**src/rtl/data_mem_arbiter.sv**
```systemverilog
// data_mem_arbiter: two-port arbiter in front of a single-port data memory.
// Port 0 is the core load/store unit, port 1 the debug/DMA loader. After reset
// or a clr pulse the block walks the memory writing zeros, one word per cycle,
// before serving any request.
// Optional feature macro: DMEM_ARB_ROUND_ROBIN_EN (round-robin on conflicts;
// when undefined, port 0 has fixed priority).
module data_mem_arbiter #(
    parameter int DATA_WIDTH = 16,
    parameter int ADDR_WIDTH = 16,
    parameter int MEM_SIZE   = 1024
) (
    input  logic                  clk,
    input  logic                  rst,
    input  logic                  clr,
    output logic                  busy,
    input  logic                  p0_req,
    input  logic                  p0_we,
    input  logic [ADDR_WIDTH-1:0] p0_addr,
    input  logic [DATA_WIDTH-1:0] p0_wdata,
    output logic                  p0_gnt,
    output logic                  p0_rvalid,
    output logic [DATA_WIDTH-1:0] p0_rdata,
    input  logic                  p1_req,
    input  logic                  p1_we,
    input  logic [ADDR_WIDTH-1:0] p1_addr,
    input  logic [DATA_WIDTH-1:0] p1_wdata,
    output logic                  p1_gnt,
    output logic                  p1_rvalid,
    output logic [DATA_WIDTH-1:0] p1_rdata,
    output logic [ADDR_WIDTH-1:0] mem_addr,
    output logic [DATA_WIDTH-1:0] mem_data,
    output logic                  mem_we,
    input  logic [DATA_WIDTH-1:0] mem_q
);

    // Counter is sized to exactly hold 0..MEM_SIZE-1; the last-word compare uses
    // a constant of the same width so a power-of-2 MEM_SIZE cannot overflow it.
    localparam int CW = (MEM_SIZE > 1) ? $clog2(MEM_SIZE) : 1;
    localparam logic [CW-1:0] LAST = CW'(MEM_SIZE - 1);

    localparam logic [0:0] S_CLEAR = 1'b0;
    localparam logic [0:0] S_RUN   = 1'b1;

    logic [0:0]    state;
    logic [CW-1:0] cnt;
    logic          run;
    logic          sel1;

`ifdef DMEM_ARB_ROUND_ROBIN_EN
    // Last port that won a conflict; the other port wins the next one.
    logic ptr;

    // Grant select: on a conflict the port that did not win last time goes.
    always_comb begin
        sel1 = p1_req & (~p0_req | ~ptr);
    end

    // Pointer moves only when both ports competed in RUN.
    always_ff @(posedge clk) begin
        if (rst)
            ptr <= 1'b0;
        else if (run && p0_req && p1_req)
            ptr <= sel1;
    end
`else
    // Grant select: port 0 always wins a conflict.
    always_comb begin
        sel1 = p1_req & ~p0_req;
    end
`endif

    assign run    = (state == S_RUN);
    assign busy   = ~run;
    assign p0_gnt = run & p0_req & ~sel1;
    assign p1_gnt = run & sel1;

    // Memory pin mux: clear writes while busy, otherwise the granted port.
    always_comb begin
        mem_we   = 1'b0;
        mem_addr = '0;
        mem_data = '0;
        if (!run) begin
            mem_we   = 1'b1;
            mem_addr = ADDR_WIDTH'(cnt);
        end else if (p0_gnt) begin
            mem_we   = p0_we;
            mem_addr = p0_addr;
            mem_data = p0_wdata;
        end else if (p1_gnt) begin
            mem_we   = p1_we;
            mem_addr = p1_addr;
            mem_data = p1_wdata;
        end
    end

    // Clear sequencer: rst/clr restart at word 0; leave for RUN after the last word.
    always_ff @(posedge clk) begin
        if (rst || clr) begin
            state <= S_CLEAR;
            cnt   <= '0;
        end else if (state == S_CLEAR) begin
            if (cnt == LAST) begin
                state <= S_RUN;
                cnt   <= '0;
            end else begin
                cnt <= cnt + 1'b1;
            end
        end
    end

    // Read return: capture mem_q at the end of a read grant; rdata holds otherwise.
    always_ff @(posedge clk) begin
        if (rst) begin
            p0_rvalid <= 1'b0;
            p1_rvalid <= 1'b0;
            p0_rdata  <= '0;
            p1_rdata  <= '0;
        end else begin
            p0_rvalid <= p0_gnt & ~p0_we;
            p1_rvalid <= p1_gnt & ~p1_we;
            if (p0_gnt && !p0_we) p0_rdata <= mem_q;
            if (p1_gnt && !p1_we) p1_rdata <= mem_q;
        end
    end

endmodule

```
**config.mk**
```make
export PLATFORM = asap7
export DESIGN_NAME = data_mem_arbiter
export DESIGN_NICKNAME = d
export VERILOG_FILES = /design/src/rtl/data_mem_arbiter.sv
export SDC_FILE = /design/constraint.sdc
export NUM_CORES = 1
export LEC_CHECK = 0
export CELL_PAD_IN_SITES_DETAIL_PLACEMENT = 0
export CELL_PAD_IN_SITES_GLOBAL_PLACEMENT = 1
export CORE_MARGIN = 2.5
export CORE_UTILIZATION = 49
export CORNER = BC
export DETAILED_ROUTE_END_ITERATION = 12
export DONT_BUFFER_PORTS = 1
export PLACE_DENSITY_LB_ADDON = 0.1
export SYNTH_ARGS = -nofsm -noshare
export SYNTH_HDL_FRONTEND = slang
export SYNTH_SLANG_ARGS = --single-unit
```
**constraint.sdc**
```tcl
# times in ps, capacitances in fF
create_clock -name clk -period 260 [get_ports clk]
set_input_delay 39 -clock clk [delete_from_list [all_inputs] [get_ports clk]]
set_output_delay 39 -clock clk [all_outputs]
set_load 10 [all_outputs]
```
==> results of run 1 <==
[power by group through the flow]
stage / Sequential (W) / Clock (W) / Combinational [W]
finish: 0.000261 / 0.000137 / 0.0000186
global route: 0.000261 / 0.000149 / 0.0000196
CTS: 0.000261 / 0.000140 / 0.0000186
detailed placement: 0.000271 / 0 / 0.0000177
global placement: 0.000271 / 0 / 0.0000176
floorplan: 0.000271 / 0 / 0.0000289
[cells in the final DEF, fill, tap and decap left out]
cell,instances
OA211x2,43
BUFx6f,32
NAND2x1,20
INVx4,1
OR4x2,1
OA31x2,2
INVx2,1
AOI21x1,11
BUFx4f,1
AO21x1,1
INVx6,1
BUFx3,2
OAI21x1,4
AND2x2,4
OR5x1,20
AND3x1,5
INVx1,45
OR3x4,2
AO31x2,2
AND4x2,1
OR2x2,2
OA21x2,2
AO221x1,1
BUFx5,1
DFFHQNx1,45
AO32x1,22
NOR2x1,2
OR4x1,18
OR3x1,5
INVx5,1
NOR3x1,5
BUFx2,8
[logic make-up (layout without fill, tap and decap cells)]
family	after synthesis	count (layout)	share of synthesized area, %
DFF	45	45	35.0
AOI/OAI and AO/OA	88	88	28.5
buffers and inverters	81	93	13.0
and+or+nand+nor	85	85	23.5
[worst min path at each step]
stage | start | to | slack (ps) | cells past startpoint
after floorplan | rst | cnt[9] | 46 | 2
after global placement | rst | cnt[9] | 47 | 2
after detailed placement | rst | cnt[8] | 47 | 2
after CTS | clr | cnt[4] | 6 | 2
after global routing | clr | cnt[1] | 5 | 2
final | clr | cnt[2] | 7 | 2
[worst register-to-register path, delay by kind of cell (launching register included)]
| family | cells | stage delay, ps |
|---|---|---|
| and+or+nand+nor | 1 | 65 |
| AOI/OAI and AO/OA | 1 | 33 |
| DFF | 1 | 43 |
| buffers and inverters | 2 | 43 |
[timing repair]
action	in CTS	in global routing
endpoints found under the hold margin	3	0
pin swaps	0	3
gates resized for setup	1	2
hold buffers	3	0
setup endpoints to repair	10	10
[final cells by class]
class | instances | area share [%]
Inverter | 47 | 4.99
Multi-Input combinational cell | 173 | 45.9
Timing Repair Buffer | 38 | 12.2
Sequential cell | 45 | 31.0
Clock buffer | 6 | 1.14
Tap cell | 62 | 4.27
Clock inverter | 2 | 0.516
[sequential cells by signal, indices dropped and copies added, names as in the netlist]
name,count
cnt,10
p0_rdata,16
p0_rvalid,1
p1_rdata,16
p1_rvalid,1
run,1
[metrics by stage]
step                hold slack, ps  setup slack [ps]  instance area [µm²]  util [%]  instances
floorplan                     46.0              22.5                 37.5         -        299
global placement              46.8              48.7                 41.4      56.9        362
detailed placement            47.3              47.1                 41.4      56.9        362
CTS                           5.59              1.35                 42.4      58.2        373
global route                  5.25              2.10                 42.4      58.2        373
finish                        6.89              6.95                 42.4      58.2        373
[per-layer routing]
metal  vias up  global-route usage [%]
M1        1135                       -
M2        1526                    14.7
M3         259                    8.99
M4          84                    7.36
M5           2                    5.17
M6           0                       0
M7           -                       0
==> results_dict.tcl, run 1 <==
set metrics [dict create \
    synth-seq-cells 45 \
    yosys-top-cells-area "DFFHQNx1 (35%), OA211x2 (13%), AO32x1 (6.8%), OR5x1 (6.2%), INVx1 (5.3%)" \
    yosysWarnings 1 \
    clk_latency_ps 41 \
    worst_ep_required_time_ps 221 \
    p_leak_nw 30.0 \
    cts_tree "done" \
    dieArea_um2 189 \
    pwr-share-clk_pct 32.9 \
    fmaxAchievable_ghz 3.95 \
    finalCritPeriodShare_pct 97.3 \
    worst-path-buf-inv 3 \
    netlist_area_um2 37.5 \
    yosysSeqAreaShare_pct 35.0 \
    syn_to_final_growth_pct 13.1 \
    irDropWorstVdd_mv 3.15 \
    crit_type "register to output port" \
    ff_latch_area_um2 13.1 \
    p_sw_w 0.000107 \
    r2r-start "run" \
    detail-route-antenna-nets 0 \
    dr_wl_m4_um 236 \
    cts-root-buf "BUFx2" \
    cts_buffer_depth 2 \
    worstMarginPinSlew_ps 134 \
    total_power_w 0.000417 \
    setup_violations 0 \
    overflow 0 \
    hp-class "input pin to register" \
    power.share.combinational_pct 4.5 \
    vias_per_cell 8.06 \
    cts_sinks 45 \
    dpl.hpwl_um 929 \
    initial_utilization_pct 51.5 \
    drt_iter0_drc 177 \
    r2r-end "p0_rdata[12]" \
    fin_nets 397 \
    wl_m3_um 360 \
    finalMaxSlewViolations 0 \
    drc 0 \
    worst_r2r_path_depth 4 \
    fin_tns_setup_ps 0 \
    worst-path-stages 5 \
    cpMaxStageDelayCell "DFFHQNx1" \
    nFillCells 398 \
    rsz0062_at_grt "no" \
    sw_frac_of_total_pct 25.7 \
    routed_wl_um 1170 \
    fp.dieW_um 13.7 \
    ys.flop_type "DFFHQNx1" \
    yosysTopAreaCellShare_pct 35.0 \
    p_per_area_nw_per_um2 9840 \
    avgSynthCellArea_um2 0.125 \
    period_minus_slack_ps 253 \
    crit_path_end_kind "output port" \
    relSlewSlack_pct 58.1 \
    htree_levels 2 \
    cell_internal_pwr_w 0.000310 \
    cpLargestDelayFamily "buffers and inverters" \
    outcome "finished clean" \
    io_buffers 0 \
    worstPathCellList "INVx1, BUFx5, OA211x2, AOI21x1, BUFx6f" \
    n_antenna_cell 0 \
    first_global_vias 2635 \
    grt_max_degree 63 \
    gr-usage-all-layers_pct 7.10 \
    skew_ps 4.16 \
    grt_pass1_wl_um 1690 \
    wl_m2_um 423 \
    drt-pass1-iter-count 4 \
    power.share.sequential_pct 62.6 \
    syn-num-nets 386 \
    ff2ff_setup_slack_ps 68 \
    cts_setup_buffers 0 \
    critPathMaxStageDelay_ps 44 \
    crit_path_end "mem_addr[0]" \
    cp-startpoint "run" \
    clk_pin_slew_ps 33 \
    cp_data_arrival_time_ps 214 \
    syn_inst 299 \
    coreArea_um2 72.8 \
    drt-wirelength-per-cell_um 3.13 \
    multi_input_area_um2 19.5 \
    numCtsBuffers 5 \
    synth_top_cell_by_area "DFFHQNx1" \
    gp_congestion 0.535 \
    final-hold-violation-count 0 \
    layout-drive-gt1-share_pct 34.4 \
    maxCapViolCount 0 \
    ys_async_sr_fraction_pct 0 \
    synth_commonest_cells "DFFHQNx1 (45), INVx1 (45), OA211x2 (43), AO32x1 (22), BUFx2 (22)" \
    top_level_ports 157 \
    die_h_um 13.7 \
    ys_types 28 \
    vias 3006 \
    crit_fanout 49 \
    startpoint_type "register" \
    rows 31 \
]
Power figures use the tool's default switching activity.
==> run 2, diff against run 1 <==
Settings changed: CORE_UTILIZATION 49 to 41.
Clock period 260 ps to 220 ps, I/O delays scaled along.
==> run 2 against run 1 <==
  * The flow now finishes with violations (setup timing)
  * Power rose by 32%
  * Worst setup slack got worse by 8.0 ps
  * Largest power group unchanged
  * Register-to-register slack got worse by 27 ps
  * Critical path type unchanged
  * First-iteration DRC count fell by 47%
  * Sequential share of layout area fell by 1.4 points
==> results_dict.tcl, run 2 (synthesized netlist as in run 1, its figures left out) <==
set metrics [dict create \
    p_sw_w 0.000128 \
    rows 34 \
    syn_to_final_growth_pct 18.7 \
    fin_tns_setup_ps -3.19 \
    worst_ep_required_time_ps 187 \
    top_usage_layer "M2" \
    dieArea_um2 212 \
    cell_internal_pwr_w 0.000423 \
    n_antenna_cell 0 \
    cp-startpoint "run" \
    drt_iter0_drc 93 \
    hp-class "input pin to register" \
    gp_congestion 0.533 \
    crit_type "register to output port" \
    initial_utilization_pct 42.9 \
    irDropWorstVdd_mv 4.09 \
    finalHoldWorstSlack_ps 0.304 \
    numCtsBuffers 5 \
    coreArea_um2 87.2 \
    power.share.sequential_pct 56.0 \
    vias_per_cell 7.86 \
    first_global_vias 2677 \
    grt_use_m2_pct 13.0 \
    dpl.hpwl_um 958 \
    final_cell_mix "INVx1 (44), DFFHQNx1 (44), OA211x2 (43)" \
    setup_violations 10 \
    detail-route-antenna-nets 0 \
    maxCapViolCount 0 \
    top_level_ports 157 \
    worstMarginPinSlew_ps 135 \
    drt-pass1-iter-count 3 \
    htree_levels 2 \
    p_leak_nw 32.4 \
    pwr-share-clk_pct 39.9 \
    cts_tree "done" \
    min_from "rst" \
    cp_data_arrival_time_ps 188 \
    final-hold-violation-count 0 \
    finalMaxSlewViolations 0 \
    sw_frac_of_total_pct 23.2 \
    violations "setup timing" \
    vias 3057 \
    routed_wl_um 1230 \
    fmaxAchievable_ghz 4.52 \
    crit_path_end_kind "output port" \
    die_h_um 14.6 \
    overflow 0 \
    clk_latency_ps 42 \
    place_ws_ps 38.2 \
    gr-usage-all-layers_pct 6.49 \
    finalCritPeriodShare_pct 100 \
    fin_nets 407 \
    r2r-start "run" \
    wl_m2_um 433 \
    cts-root-buf "BUFx2" \
    m4_usage_pct 6.70 \
    cts_sinks 45 \
    layout-drive-gt1-share_pct 37.4 \
    skew_ps 4.64 \
    crit_fanout 12 \
    relSlewSlack_pct 57.7 \
    grt_max_degree 63 \
    p_per_area_nw_per_um2 12400 \
    io_buffers 0 \
    startpoint_type "register" \
    grt_pass1_wl_um 1710 \
    finalWorstSetupSlack_ps -1.05 \
    dr_wl_m4_um 255 \
    power.share.combinational_pct 4.2 \
    drt-wirelength-per-cell_um 3.17 \
    outcome "complete, but fails checks" \
    cts_buffer_depth 2 \
    total_power_w 0.000551 \
    top_regs "p0_rdata (16), p1_rdata (16), cnt (10)" \
    m3_usage_pct 8.55 \
    rsz0062_at_grt "yes" \
    drc 0 \
    clk_pin_slew_ps 35 \
    wl_m3_um 397 \
    period_minus_slack_ps 221 \
    fp.dieW_um 14.6 \
]
==> run 2: area by class of cell <==
type / instances / area, µm²
Fill cell: 465 / 42.8
Tap cell: 68 / 1.98
Sequential cell: 45 / 13.1
Multi-Input combinational cell: 173 / 19.6
Timing Repair Buffer: 48 / 6.39
Clock inverter: 1 / 0.321
Inverter: 47 / 2.14
Clock buffer: 7 / 0.919
==> run 2: final timing paths <==
kind	cells after the start	slack, ps	to
worst max-delay path	5	-1	mem_addr[14]
worst min register to register	2	55	cnt[9]
worst max register to register	4	41	p0_rdata[15]
worst min-delay path	2	0.3	cnt[4]
==> run 2: worst max-delay path: stages (launching register included) <==
cell	delay, ps
DFFHQNx2	52
INVx3	14
AND3x4	23
BUFx6f	15
AO32x1	22
BUFx6f	17
==> run 2: power groups by stage <==
stage          logic (W)  registers (W)  clock network, W
2_1_floorplan  0.0000342       0.000320                 0
3_3_place_gp   0.0000210       0.000321                 0
3_5_place_dp   0.0000211       0.000321                 0
4_1_cts        0.0000230       0.000308          0.000221
5_1_grt        0.0000241       0.000309          0.000229
6_report       0.0000230       0.000308          0.000220
==> run 2: timing repair <==
item | in CTS | in global routing
gates cloned | 0 | 3
resized for setup | 4 | 7
setup endpoints to repair | 32 | 33
setup buffers | 0 | 3
endpoints found under the hold margin | 5 | 0
pin swaps | 10 | 3
hold buffers | 4 | 0
==> run 2: per-layer routing <==
| layer | up-vias | part of all wire, % |
|---|---|---|
| M2 | 1566 | 35 |
| M7 | - | 0 |
| M1 | 1155 | - |
| M4 | 73 | 21 |
| M6 | 0 | 0 |
| M3 | 263 | 32 |
| M5 | 0 | 12 |
==> run 2: metrics by stage <==
stage | utilization, % | instances | cell area [µm²]
2_1_floorplan | - | 299 | 37.5
3_3_place_gp | 48.3 | 371 | 42.1
3_5_place_dp | 48.3 | 371 | 42.1
4_1_cts | 50.2 | 383 | 43.8
5_1_grt | 51.0 | 389 | 44.5
6_report | 51.0 | 389 | 44.5
==> run 3, diff against run 2 <==
Settings changed: CELL_PAD_IN_SITES_DETAIL_PLACEMENT 0 to 1.
==> run 3 against run 2 <==
  * The flow still finishes with violations (setup timing)
  * Wire length is 2.9% higher
  * Global-route usage up 0.24 points
  * Utilization is essentially flat
  * Clock-buffer cell count stayed put
  * Final cell count down 0.26%
  * Worst setup slack lost 3.4 ps
  * Largest cell class unchanged
  * First-iteration DRC count up 9.7%
==> results_dict.tcl, run 3 (synthesized netlist as in run 1, its figures left out) <==
set metrics [dict create \
    overflow 0 \
    grt_max_degree 63 \
    vias 3124 \
    cp_data_arrival_time_ps 191 \
    crit_path_end "mem_we" \
    cts_tree "done" \
    rows 34 \
    violations "setup timing" \
    r2r-end "p0_rdata[11]" \
    wl_m2_um 451 \
    drt_iter0_drc 102 \
    first_global_vias 2882 \
    layout-drive-gt1-share_pct 37.2 \
    cts_sinks 45 \
    critPathMaxStageDelay_ps 52 \
    fmaxAchievable_ghz 4.45 \
    routed_wl_um 1270 \
    fp.dieW_um 14.6 \
    setup_violations 26 \
    coreArea_um2 87.2 \
    worstMarginPinSlew_ps 136 \
    relSlewSlack_pct 57.4 \
    numCtsBuffers 5 \
    initial_utilization_pct 42.9 \
    fin_nets 406 \
    finalCritPeriodShare_pct 102 \
    clk_latency_ps 42 \
    crit_path_end_kind "output port" \
    gr-usage-all-layers_pct 6.73 \
    hp-class "input pin to register" \
    wl_m3_um 424 \
    dpl.hpwl_um 999 \
    period_minus_slack_ps 224 \
    rsz0062_at_grt "yes" \
    crit_type "register to output port" \
    dr_wl_m4_um 243 \
    die_h_um 14.6 \
    ff_latch_area_um2 13.1 \
    maxCapViolCount 0 \
    skew_ps 4.86 \
    p_per_area_nw_per_um2 12300 \
    cts_buffer_depth 2 \
    ff2ff_setup_slack_ps 40 \
    final_cell_mix "INVx1 (44), DFFHQNx1 (44), OA211x2 (43)" \
    nFillCells 594 \
    n_antenna_cell 0 \
    vias_per_cell 8.05 \
    final-hold-violation-count 0 \
    top_level_ports 157 \
    startpoint_type "register" \
    outcome "complete, but fails checks" \
    finalWorstSetupSlack_ps -4.48 \
    irDropWorstVdd_mv 4.53 \
    drt-wirelength-per-cell_um 3.27 \
    cts-root-buf "BUFx2" \
    grt_pass1_wl_um 1780 \
    r2r-start "run" \
    worst_r2r_path_depth 4 \
    p_leak_nw 32.5 \
    drt-pass1-iter-count 4 \
    dieArea_um2 212 \
    fin_tns_setup_ps -42.6 \
    io_buffers 0 \
    top_regs "p0_rdata (16), p1_rdata (16), cnt (10)" \
    worstPathCellList "BUFx10, AO221x1, BUFx6f" \
    syn_to_final_growth_pct 18.8 \
    crit_fanout 49 \
    total_power_w 0.000549 \
    dr.max_layer_used "M5" \
    worst_ep_required_time_ps 187 \
    clk_pin_slew_ps 34 \
    gp_congestion 0.533 \
    multi_input_area_um2 19.6 \
    cp-startpoint "run" \
    detail-route-antenna-nets 0 \
    finalMaxSlewViolations 0 \
    drc 0 \
    htree_levels 2 \
    cpMaxStageDelayCell "DFFHQNx2" \
]
## run 3: report_power, final
group	internal (W)	switching (W)
combinational	0.00000818	0.0000144
clock	0.000107	0.000110
sequential	0.000307	0.00000129
## run 3: worst min path at each step
stage               slack, ps  cells past startpoint  start  endpoint
floorplan                  40                      2    rst    cnt[9]
global placement           41                      2    rst    cnt[6]
detailed placement         42                      2    rst    cnt[6]
CTS                       0.3                      2    rst       run
global route                1                      2    rst       run
finish                      2                      2    rst    cnt[4]
## run 3: critical path, delay by kind of cell, from the launching register on
kind	cells	cell delay, ps
buffers and inverters	2	46
flip-flops	1	52
AO/OA/AOI/OAI	1	34
## run 3: layout make-up
type / instances / area share [%]
multi-input cells: 173 / 44.0
repair buffers: 47 / 14.4
inverters: 47 / 4.82
well taps: 68 / 4.46
flip-flops and latches: 45 / 29.5
clock inverters: 1 / 0.721
clock buffers: 7 / 2.06
## run 3: through the flow
step                      hold WS (ps)  utilization, %  worst slack [ps]  cells  cell area [µm²]
final                             2.41            51.0             -4.48    388             44.5
after global routing              1.33            51.0             -8.79    388             44.5
after CTS                        0.308            50.2             -2.93    383             43.8
after detailed placement          41.5            48.3              37.1    371             42.1
after global placement            41.3            48.3              39.6    371             42.1
after floorplan                   40.0               -          -0.00722    299             37.5
## run 3: repair_timing
item	CTS	global route
setup endpoints to repair	32	33
hold endpoints to repair	5	0
cloned	1	3
pin swaps	1	14
hold buffers	3	0
gates resized for setup	5	8
setup buffers	0	2
## run 3: routing by layer
metal / up-vias / global-route usage, %
M3: 241 / 9.43
M4: 71 / 6.18
M6: 0 / 0
M2: 1659 / 13.6
M1: 1153 / -
M7: - / 0
M5: 0 / 4.87
